<file path="config.mk">
export PLATFORM = asap7
export DESIGN_NAME = pwm_cfg_ctrl
export DESIGN_NICKNAME = d
export VERILOG_FILES = /design/src/rtl/pwm_cfg_ctrl.sv
export SDC_FILE = /design/constraint.sdc
export NUM_CORES = 1
export LEC_CHECK = 0
export ABC_AREA = 1
export BUFFER_PORTS_ARGS = -buffer_cell BUFx2_ASAP7_75t_R
export CAP_MARGIN = 40
export CELL_PAD_IN_SITES_DETAIL_PLACEMENT = 0
export CELL_PAD_IN_SITES_GLOBAL_PLACEMENT = 1
export CORE_ASPECT_RATIO = 0.9
export CORE_UTILIZATION = 44
export CORNER = BC
export DETAILED_ROUTE_END_ITERATION = 6
export PLACE_DENSITY = 0.77
export SYNTH_ARGS = -nofsm -noshare
export SYNTH_HDL_FRONTEND = slang
export SYNTH_SLANG_ARGS = --single-unit
</file>
<file path="constraint.sdc">
# times in ps, capacitances in fF
create_clock -name CLK -period 200 [get_ports CLK]
set_clock_uncertainty 10 [all_clocks]
set_input_delay 10 -clock CLK [delete_from_list [all_inputs] [get_ports CLK]]
set_output_delay 10 -clock CLK [all_outputs]
set_load 3 [all_outputs]
</file>
<file path="src/rtl/pwm_cfg_ctrl.sv">
// Parses framed SPI write commands into staging registers and commits them to the
// PWM outputs on period boundaries. Optional checksum byte: define PWM_CFG_CHKSUM_EN.
module pwm_cfg_ctrl #(
   parameter int unsigned       NUM_CH     = 4,
   parameter int unsigned       CMP_W      = 16,
   parameter logic [CMP_W-1:0]  PERIOD_MAX = 16'd62500
) (
   input  logic                     CLK,
   input  logic                     rst_n,
   input  logic [7:0]               rx_byte,
   input  logic                     rx_valid,
   input  logic                     cs_n,
   input  logic                     period_tick,
   output logic [NUM_CH*CMP_W-1:0]  cmp,
   output logic [NUM_CH-1:0]        ch_en,
   output logic                     pending,
   output logic                     frame_err,
   output logic [7:0]               err_cnt
);

   localparam logic [5:0] EN_ADDR  = 6'h20;
   localparam logic [5:0] NUM_CH_A = 6'(NUM_CH);

`ifdef PWM_CFG_CHKSUM_EN
   typedef enum logic [1:0] {S_IDLE, S_DHI, S_DLO, S_CHK} state_t;
   logic [7:0] cmd_q;
   logic [7:0] dlo_q;
`else
   typedef enum logic [1:0] {S_IDLE, S_DHI, S_DLO} state_t;
`endif

   state_t                    state, state_n;
   logic [5:0]                addr_q;
   logic [7:0]                dhi_q;
   logic [NUM_CH*CMP_W-1:0]   stg_cmp;
   logic [NUM_CH-1:0]         stg_en;
   logic [NUM_CH*CMP_W-1:0]   cmp_q;
   logic [NUM_CH-1:0]         en_q;
   logic [CMP_W-1:0]          wr_data;
   logic                      addr_ok;
   logic                      wr;
   logic                      err;

   function automatic logic [CMP_W-1:0] sat_cmp(input logic [CMP_W-1:0] v);
      return (v > PERIOD_MAX) ? PERIOD_MAX : v;
   endfunction

   assign addr_ok = (addr_q < NUM_CH_A) || (addr_q == EN_ADDR);
`ifdef PWM_CFG_CHKSUM_EN
   assign wr_data = {dhi_q, dlo_q};
`else
   assign wr_data = {dhi_q, rx_byte};
`endif

   // The final byte completes its frame even if cs_n rises in the same cycle.
   always_comb begin
      state_n = state;
      wr      = 1'b0;
      err     = 1'b0;
      case (state)
         S_IDLE: begin
            if (rx_valid && !cs_n) begin
               if (rx_byte[6])      err     = 1'b1;
               else if (rx_byte[7]) state_n = S_DHI;
            end
         end
         S_DHI: begin
            if (cs_n) begin
               err     = 1'b1;
               state_n = S_IDLE;
            end else if (rx_valid) begin
               state_n = S_DLO;
            end
         end
`ifdef PWM_CFG_CHKSUM_EN
         S_DLO: begin
            if (cs_n) begin
               err     = 1'b1;
               state_n = S_IDLE;
            end else if (rx_valid) begin
               state_n = S_CHK;
            end
         end
         S_CHK: begin
            if (rx_valid) begin
               state_n = S_IDLE;
               if (addr_ok && (rx_byte == (cmd_q ^ dhi_q ^ dlo_q))) wr  = 1'b1;
               else                                                 err = 1'b1;
            end else if (cs_n) begin
               err     = 1'b1;
               state_n = S_IDLE;
            end
         end
`else
         S_DLO: begin
            if (rx_valid) begin
               state_n = S_IDLE;
               if (addr_ok) wr  = 1'b1;
               else         err = 1'b1;
            end else if (cs_n) begin
               err     = 1'b1;
               state_n = S_IDLE;
            end
         end
`endif
         default: state_n = S_IDLE;
      endcase
   end

   always_ff @(posedge CLK or negedge rst_n) begin
      if (!rst_n) begin
         state     <= S_IDLE;
         addr_q    <= '0;
         dhi_q     <= '0;
`ifdef PWM_CFG_CHKSUM_EN
         cmd_q     <= '0;
         dlo_q     <= '0;
`endif
         stg_cmp   <= '0;
         stg_en    <= '0;
         cmp_q     <= '0;
         en_q      <= '0;
         pending   <= 1'b0;
         frame_err <= 1'b0;
         err_cnt   <= '0;
      end else begin
         state     <= state_n;
         frame_err <= err;
         if (err && (err_cnt != 8'hFF)) err_cnt <= err_cnt + 8'd1;

         if (rx_valid && !cs_n) begin
            case (state)
               S_IDLE: begin
                  addr_q <= rx_byte[5:0];
`ifdef PWM_CFG_CHKSUM_EN
                  cmd_q  <= rx_byte;
`endif
               end
               S_DHI: dhi_q <= rx_byte;
`ifdef PWM_CFG_CHKSUM_EN
               S_DLO: dlo_q <= rx_byte;
`endif
               default: ;
            endcase
         end

         // Commit reads pre-write staging, so a coincident write waits for the next tick.
         if (period_tick) begin
            cmp_q <= stg_cmp;
            en_q  <= stg_en;
         end

         if (wr) begin
            if (addr_q == EN_ADDR) begin
               stg_en <= wr_data[NUM_CH-1:0];
            end else begin
               for (int i = 0; i < int'(NUM_CH); i++) begin
                  if (addr_q == 6'(i)) stg_cmp[i*CMP_W +: CMP_W] <= sat_cmp(wr_data);
               end
            end
         end

         if (wr)               pending <= 1'b1;
         else if (period_tick) pending <= 1'b0;
      end
   end

   assign cmp   = cmp_q;
   assign ch_en = en_q;

endmodule

</file>
==> results.md, run 1 <==
- Layout Nets: 1213
- Die H: 18.2 um
- DR vias/cell: 6.07
- Power Total: 2.55 mW
- Post-Layout Cell Count: 1328
- Worst endpoint required time: 236 ps
- H-tree depth: 4
- Fin. Hold Viols: 0
- Total CTS buffers: 17
- Routing usage on M4: 0.0170
- Post-synthesis sequential area ratio: 0.479
- Hold path startpoint: rx_byte[2]
- DRC viols: 0
- Final setup violation count: 64
- Crit-path cells: NAND2x1, NOR2x2, NAND2x2, AND4x2, BUFx6f, BUFx12f, NAND3x1, NAND2x2
- Failing checks: setup timing
- Power density over the cells: 16000 nW/um^2
- DRT antenna net count: 0
- XOR/XNOR share of the synthesized area: 0.00626
- Largest net degree at the start of global routing: 45
- Initial Utilization: 0.448
- Hold endpoint: stg_en[2]
- Design Area, Final: 159 sq um
- Fmax: 4720 MHz
- Synth cell types: 25
- Routed vias: 8067
- Async set-reset flop share out of synthesis: 1.00
- Final HPWL DP: 1.71 mm
- First-pass iteration count of the detailed router: 4
- M2 GRT Util: 0.195
- Worst setup EP type: flop
- RSZ-0062 raised after global routing: yes
- Period utilisation layout: 1.06
- Reg2reg start: addr_q[2]
- Critical path buffers and inverters: 2
- Fin worst setup slack: -11.8 ps
- Final Max Tran Viols: 0
- Slowest-stage cell, CP: DFFASRHQNx1
- Predominant post-synthesis flop cell: DFFASRHQNx1
- Diodes inserted: 0
- Critical path type: flop to flop
- Die Area: 363 sq um
- Clk pin slew, worst setup/hold paths: 15 ps
- Max rail drop VDD: 6600 uV
- Inst Count DP: 1243
- Total area of sequential cells: 61.4 sq um
- Hold/Removal Path Class: primary input to flop
- CP max stage delay: 44 ps
- Fin crit period: 212 ps
- Top delay family on crit path: simple AND/OR/NAND/NOR gates
- DR WL/cell: 1.79 um
- Vias in the first global route: 7551
- Largest family of logic cells by synthesized area: simple AND/OR/NAND/NOR gates
- Gr usage total: 0.0820
- Fraction of layout instances using a drive strength above 1: 0.278
- Startpoint Class: flop
- GP Congestion: 0.542
- Number of fill cells in the layout: 1565
- Global-route wire length before repair: 3.82 mm
- Status: finished, violations left
- Clock buffer depth: 2
- Leakage power: 83.2 nW
- Placement Setup Slack: -7.23 ps
- Setup_tns: -408 ps
- Post-Syn Instances: 851
- Sink Count: 162
- Crit path top cell by count: NAND2x2
- Critical R2R Capture: stg_cmp[47]
- Compound-cell area share of the yosys netlist: 0.145
- Worst-path fanout max: 17
- Avg Cell Area, Syn: 0.151 sq um
- Register-to-Register Path Depth: 8
- Port bufs: 90
- CP arrival: 248 ps
- Mapped Area: 128 sq um
- Adder-Cell Fraction of Synth Area: 0
- Synth Warn #: 1
- Max-Cap Viols: 0
- WL final: 2.37 mm
- Std-Cell Rows: 59
- DP Area: 148 sq um
- Area of the multi-input gates: 54.9 sq um
- IO Count: 91
- GRT Max-Usage Layer: M2
- GR Overflow Total: 0
- Core area: 286 sq um
- Hold Path Cell Cnt: 7
- CTS tree: built
- Synth top area share: 0.479
- M3 Use GR: 0.168
- Clock root buffer: BUFx4
- Slew headroom: 0.712
- Measured slew at the worst slew-check pin: 92.3 ps
- Post-synthesis simple-gate area fraction: 0.269
- Reg-to-reg slack, setup: -12 ps
- Post-synth top area cell: DFFASRHQNx1
- Final design utilization: 0.557
- Worst hold slack: 1.86 ps
- Drt initial violations: 177
- #FFs+latches synth: 162
- Worst-Skew Late Latency: 64 ps
- Synth top area cells: DFFASRHQNx1 48%, NAND3x1 9.4%, OAI21x1 7.5%
- Die extent in x: 20.0 um
- Synth-to-layout area growth: 24.1%
==> cell usage after synthesis (2+ instances only) <==
master,count
INVx1,169
NAND3x1,75
OA21x2,2
BUFx3,5
AO21x1,84
AND2x2,5
INVx2,7
NOR3x1,2
BUFx2,20
NOR2x2,3
NAND2x1,35
DFFASRHQNx1,162
BUFx12f,7
OAI21x1,82
NAND2x2,63
AOI21x1,11
AND3x1,5
XOR2x2,5
NOR2x1,96
BUFx6f,8
==> cells by family after synthesis <==
family,Yosys count
AND/OR/NAND/NOR,285
XOR/XNOR,5
AO/OA/AOI/OAI,180
flip-flops,162
buffers and inverters,218
other,1
==> per-layer routing <==
| layer | routed length (um) | vias up |
|---|---|---|
| M1 | - | 3137 |
| M2 | 985 | 4562 |
| M3 | 1200 | 305 |
| M4 | 130 | 63 |
| M5 | 59 | 0 |
| M6 | 0 | 0 |
| M7 | 0 | - |
==> worst max-delay path by stage <==
stage	startpoint	endpoint	slack [ps]	cells after the start
floorplan	addr_q[1]	stg_cmp[0]	-11	8
global placement	addr_q[2]	stg_cmp[53]	-4	8
detailed placement	addr_q[2]	stg_cmp[50]	-7	8
CTS	addr_q[3]	stg_cmp[50]	-5	9
global route	addr_q[2]	stg_cmp[47]	-17	8
finish	addr_q[2]	stg_cmp[47]	-12	8
==> worst register-to-register path, delay by kind of cell (launching register included) <==
family,cells,stage delay (ps)
buffers and inverters,2,38
and+or+nand+nor,6,104
DFF,1,44
==> cell usage in the layout, fill, tap and decap left out, drive strengths merged <==
cell | synthesis | routed
NAND2 | 98 | 98
AND2 | 5 | 5
AOI21 | 11 | 11
NOR3 | 2 | 2
DFFASRHQN | 162 | 162
NAND3 | 75 | 75
AND4 | 1 | 1
NOR2 | 99 | 99
AO32 | 1 | 1
AND3 | 5 | 5
TIEHI | 1 | 162
XOR2 | 5 | 5
OAI21 | 82 | 82
INV | 177 | 185
AO21 | 84 | 84
BUF | 41 | 231
OA21 | 2 | 2
==> registers in the layout (all words and copies together), names as in the netlist <==
signal / flops
cmp: 64
stg_cmp: 64
dhi_q: 8
err_cnt: 8
addr_q: 6
ch_en: 4
stg_en: 4
state: 2
frame_err: 1
pending: 1
==> timing repair <==
item,CTS,global route
pin swaps,8,8
setup buffers,2,3
hold buffers,48,0
gates cloned,0,3
endpoints found under the setup margin,70,75
gates resized for setup,17,17
endpoints found under the hold margin,280,0
==> power breakdown <==
| group | switching, mW | internal (mW) | leakage [nW] |
|---|---|---|---|
| Clock | 0.478 | 0.549 | 4.09 |
| Sequential | 0.0433 | 0.819 | 16.6 |
| Combinational | 0.425 | 0.237 | 62.6 |
| Total | 0.946 | 1.60 | 83.2 |
==> cell type report <==
class / instances / area share
Multi-Input combinational cell: 470 / 0.345
Clock inverter: 8 / 0.00440
Timing Repair Buffer: 210 / 0.124
Inverter: 177 / 0.0500
Sequential cell: 162 / 0.386
Tap cell: 118 / 0.0216
Tie cell: 162 / 0.0446
Clock buffer: 21 / 0.0240
Power figures use the tool's default switching activity.
==> run 2, diff against run 1 <==
--- a/config.mk
+++ b/config.mk
@@ -14,6 +14,7 @@
 export CORE_UTILIZATION = 44
 export CORNER = BC
 export DETAILED_ROUTE_END_ITERATION = 6
+export HOLD_SLACK_MARGIN = 12.0
 export PLACE_DENSITY = 0.77
 export SYNTH_ARGS = -nofsm -noshare
 export SYNTH_HDL_FRONTEND = slang
==> results.md, run 2 (synthesis gave the netlist of run 1 again) <==
- Status: finished, violations left
- Failing checks: setup timing
- Fraction of layout instances using a drive strength above 1: 0.286
- Slew headroom: 0.712
- Worst endpoint required time: 236 ps
- Final Max Tran Viols: 0
- First-pass iteration count of the detailed router: 4
- H-tree depth: 4
- Vias in the first global route: 7583
- Largest net degree at the start of global routing: 45
- Startpoint Class: flop
- Measured slew at the worst slew-check pin: 92.2 ps
- Fin crit period: 212 ps
- DR vias/cell: 6.03
- Critical path buffers and inverters: 2
- Gr usage total: 0.0821
- Worst-Skew Late Latency: 64 ps
- CP max stage delay: 44 ps
- Clock buffer depth: 2
- Leakage power: 84.1 nW
- Sink Count: 162
- Diodes inserted: 0
- DR WL/cell: 1.77 um
- Max-Cap Viols: 0
- Core area: 286 sq um
- CP arrival: 248 ps
- Final HPWL DP: 1.71 mm
- Number of fill cells in the layout: 1579
- DR top layer: M5
- CTS tree: built
- Slowest-stage cell, CP: DFFASRHQNx1
- DRT antenna net count: 0
- Clk pin slew, worst setup/hold paths: 13 ps
- Power density over the cells: 16000 nW/um^2
- Die extent in x: 20.0 um
- Synth-to-layout area growth: 25.0%
- Routed wl M4: 132 um
- Worst setup EP type: flop
- IO Count: 91
- Critical path type: flop to flop
- Final setup violation count: 65
- Post-Layout Cell Count: 1341
- Most common cell after layout, fill and taps aside: INVx1
- Fmax: 4720 MHz
- Inst Count DP: 1243
- DR WL M3: 1.19 mm
- RSZ-0062 raised after global routing: yes
- Die H: 18.2 um
- Top delay family on crit path: simple AND/OR/NAND/NOR gates
- Initial Utilization: 0.448
- Setup_tns: -409 ps
- Std-Cell Rows: 59
- Clock root buffer: BUFx4
- Fin. Hold Viols: 0
- GR Overflow Total: 0
- Die Area: 363 sq um
- Drt initial violations: 181
- Fin worst setup slack: -11.8 ps
- Layout Nets: 1226
- DRC viols: 0
- Most frequent cells in the layout: 169 x INVx1, 162 x DFFASRHQNx1, 162 x TIEHIx1
- Port bufs: 90
- Routed vias: 8092
- WL M2: 990 um
- GP Congestion: 0.542
- Global-route wire length before repair: 3.83 mm
- Crit-path cells: NAND2x1, NOR2x2, NAND2x2, AND4x2, BUFx6f, BUFx12f, NAND3x1, NAND2x2
- Crit path top cell by count: NAND2x2
- WL final: 2.37 mm
- Max rail drop VDD: 6460 uV
- Hold/Removal Path Class: primary input to async pin
- Period utilisation layout: 1.06
- Total CTS buffers: 17
- Worst-path fanout max: 17
==> run 2: changes by cell type in the layout (fill, tap and decap cells not counted) <==
cell,before,now
BUFx2,139,151
NAND2x2,63,64
NAND2x1,35,34
BUFx4f,1,2
==> run 2: layer usage <==
metal / vias up / track usage
M7: - / 0
M6: 0 / 0
M5: 0 / 0.0202
M4: 64 / 0.0169
M3: 318 / 0.168
M2: 4547 / 0.196
M1: 3163 / -
==> run 2: worst min-delay path: stages <==
cell,delay [ps]
BUFx2,10
BUFx2,11
BUFx2,11
BUFx3,11
BUFx2,11
BUFx2,19
BUFx6f,24
==> run 2: worst paths after layout <==
kind                               end  startpoint  slack [ps]  cells past startpoint
max in group asynchronous    frame_err       rst_n         128                      7
min                            cmp[30]       rst_n          13                      7
max                        stg_cmp[47]   addr_q[2]         -12                      8
min in group CLK             addr_q[5]  rx_byte[5]          14                      7
max reg2reg                stg_cmp[47]   addr_q[2]         -12                      8
min reg2reg                    pending     pending          29                      1
==> run 2: where the power goes <==
part	leakage (nW)	total [mW]	internal, mW	switching, mW
logic	63.4	0.667	0.241	0.426
clock network	4.09	1.03	0.549	0.478
registers	16.6	0.862	0.819	0.0432
total	84.1	2.56	1.61	0.947
==> run 2: final cells by class <==
type / count / area (sq um) / share of cell area
clock buffer: 21 / 3.82 / 0.0239
clock inverter: 8 / 0.700 / 0.00437
inverter: 177 / 7.95 / 0.0496
multi-input combinational: 470 / 55.0 / 0.343
sequential: 162 / 61.4 / 0.384
tap: 118 / 3.44 / 0.0215
tie: 162 / 7.09 / 0.0443
timing repair buffer: 223 / 20.7 / 0.129
==> run 2: repair_timing <==
item | in CTS | in global routing
setup endpoints to repair | 70 | 77
hold endpoints to repair | 317 | 0
setup buffers | 2 | 4
gates cloned | 0 | 3
pin swaps | 8 | 8
hold buffers | 60 | 0
resized for setup | 17 | 19
==> run 2: through the flow <==
step                      hold WS, ps  utilization  instance area (sq um)  worst slack (ps)  total power, mW
after CTS                        12.4        0.554                    158             -4.70             2.56
after floorplan                 -16.9            -                    136             -11.4             1.33
after global placement           4.44        0.518                    148             -4.20             1.51
after global routing             12.4        0.560                    160             -16.5             2.64
after detailed placement         4.28        0.518                    148             -7.23             1.51
final                            13.0        0.560                    160             -11.8             2.56
==> run 3, diff against run 2 <==
--- a/config.mk
+++ b/config.mk
@@ -11,11 +11,12 @@
 export CELL_PAD_IN_SITES_DETAIL_PLACEMENT = 0
 export CELL_PAD_IN_SITES_GLOBAL_PLACEMENT = 1
 export CORE_ASPECT_RATIO = 0.9
-export CORE_UTILIZATION = 44
+export CORE_UTILIZATION = 40
 export CORNER = BC
+export CTS_BUF_LIST = BUFx16f_ASAP7_75t_R
 export DETAILED_ROUTE_END_ITERATION = 6
 export HOLD_SLACK_MARGIN = 12.0
-export PLACE_DENSITY = 0.77
+export PLACE_DENSITY = 0.71
 export SYNTH_ARGS = -nofsm -noshare
 export SYNTH_HDL_FRONTEND = slang
 export SYNTH_SLANG_ARGS = --single-unit
==> results.md, run 3 (synthesis gave the netlist of run 1 again) <==
- Port bufs: 90
- First-pass iteration count of the detailed router: 4
- Final setup violation count: 73
- Worst-path fanout max: 8
- Fraction of layout instances using a drive strength above 1: 0.286
- H-tree depth: 4
- Most common cell after layout, fill and taps aside: INVx1
- Number of fill cells in the layout: 1659
- Vias in the first global route: 7628
- Crit-path cells: NAND2x1, NOR2x2, NAND2x2, AND4x2, BUFx6f, BUFx12f, NAND3x1, NAND2x2
- RSZ-0062 raised after global routing: yes
- GR Overflow Total: 0
- Routed vias: 8176
- Clk pin slew, worst setup/hold paths: 11 ps
- Max-Cap Viols: 0
- Final design utilization: 0.516
- Power Total: 2.92 mW
- Status: finished, violations left
- Top delay family on crit path: simple AND/OR/NAND/NOR gates
- Clock buffer depth: 2
- CTS tree: built
- Worst-Skew Late Latency: 49 ps
- Max rail drop VDD: 10200 uV
- Sink Count: 162
- Gr usage total: 0.0776
- Reg2reg start: addr_q[2]
- Leakage power: 85.5 nW
- Fin. Hold Viols: 0
- Global-route wire length before repair: 3.92 mm
- Reg-to-reg slack, setup: -12 ps
- Final Max Tran Viols: 0
- DRC viols: 0
- CP Depth: 8
- DRT antenna net count: 0
- Die H: 19.0 um
- Die extent in x: 20.9 um
- DR WL/cell: 1.80 um
- Slew headroom: 0.616
- Worst setup EP type: flop
- Measured slew at the worst slew-check pin: 123 ps
- Startpoint Class: flop
- Initial Utilization: 0.407
- Synth-to-layout area growth: 26.8%
- Placement Setup Slack: -7.55 ps
- Std-Cell Rows: 62
- Clock root buffer: BUFx16f
- CP max stage delay: 44 ps
- IO Count: 91
- Diodes inserted: 0
- Largest net degree at the start of global routing: 57
- Register-to-Register Path Depth: 8
- Fin worst setup slack: -11.6 ps
- Crit path from: addr_q[2]
- Post-Layout Cell Count: 1346
- Critical path type: flop to flop
- Core area: 315 sq um
- WL final: 2.43 mm
- Total CTS buffers: 17
- Final HPWL DP: 1.75 mm
- Hold/Removal Path Class: primary input to flop
- Drt initial violations: 172
- Critical path buffers and inverters: 2
- Slowest-stage cell, CP: DFFASRHQNx1
- GP Congestion: 0.540
- Period utilisation layout: 1.06
- Layout Nets: 1223
- Worst endpoint required time: 220 ps
- Die Area: 396 sq um
- Failing checks: setup timing
- Most frequent cells in the layout: 170 x INVx1, 162 x DFFASRHQNx1, 162 x TIEHIx1
- DR vias/cell: 6.07
- Fin crit period: 212 ps
- Worst Setup EP: stg_cmp[20]
- Crit path top cell by count: NAND2x2
- Fmax: 4730 MHz
- Power density over the cells: 18000 nW/um^2
- Critical R2R Capture: stg_cmp[20]
- CP arrival: 232 ps
- Inst Count DP: 1264
[run 3: changes by cell type in the layout (fill, tap and decap cells not counted), moves of 2 or more]
cell     previous run  this run
BUFx2             151       132
BUFx16f             0        17
BUFx10             16         0
BUFx6f             23        36
BUFx3              39        47
BUFx12f            11         4
INVx2               7        10
BUFx4f              2         0
INVx4               2         4
NAND3x1            67        65
NAND3x2             8        10
[run 3: where the power goes]
group          internal [mW]  leakage, nW  switching [mW]
registers              0.822         16.6          0.0426
clock network          0.812         6.34           0.562
logic                  0.254         62.5           0.430
total                   1.89         85.5            1.03
[run 3: metal layers]
metal	vias to the layer above	track usage	wire length, um
M6	0	0	0
M4	62	0.0203	142
M5	0	0.0171	49
M1	3157	-	-
M7	-	0	0
M2	4631	0.194	1050
M3	326	0.150	1190
[run 3: worst min path at each step]
stage / start / end / slack [ps] / cells past startpoint
3_5_place_dp: rst_n / cmp[23] / 8 / 1
6_report: rx_byte[6] / dhi_q[6] / 16 / 6
5_1_grt: rx_byte[5] / addr_q[5] / 17 / 6
4_1_cts: rx_byte[6] / dhi_q[6] / 13 / 6
3_3_place_gp: rst_n / cmp[23] / 7 / 1
2_1_floorplan: rst_n / addr_q[0] / -17 / 0
[run 3: per-stage QoR]
stage	setup TNS [ps]	hold slack [ps]	area, sq um
global route	-1048	16.6	162
floorplan	-656	-16.9	136
global placement	-143	7.05	151
CTS	-616	12.7	162
detailed placement	-278	7.90	151
finish	-512	16.3	162
[run 3: layout make-up]
class	count	area, sq um	share of cell area
sequential	162	61.4	0.378
clock inverter	14	1.33	0.00817
inverter	177	7.89	0.0486
clock buffer	17	5.45	0.0336
multi-input combinational	470	55.2	0.340
tap	124	3.62	0.0223
timing repair buffer	220	20.5	0.126
tie	162	7.09	0.0436
[run 3: worst min-delay path: cells and delay by family]
| kind | cells | cell delay (ps) |
|---|---|---|
| buffers and inverters | 4 | 52 |
| and+or+nand+nor | 1 | 10 |
| AOI/OAI and AO/OA | 1 | 13 |
[run 3: what timing repair did]
item,4_1_cts,5_1_grt
gates resized for setup,9,4
setup buffers,2,4
endpoints found under the hold margin,240,0
gates cloned,1,0
setup endpoints to repair,73,77
pin swaps,9,9
hold buffers,44,0
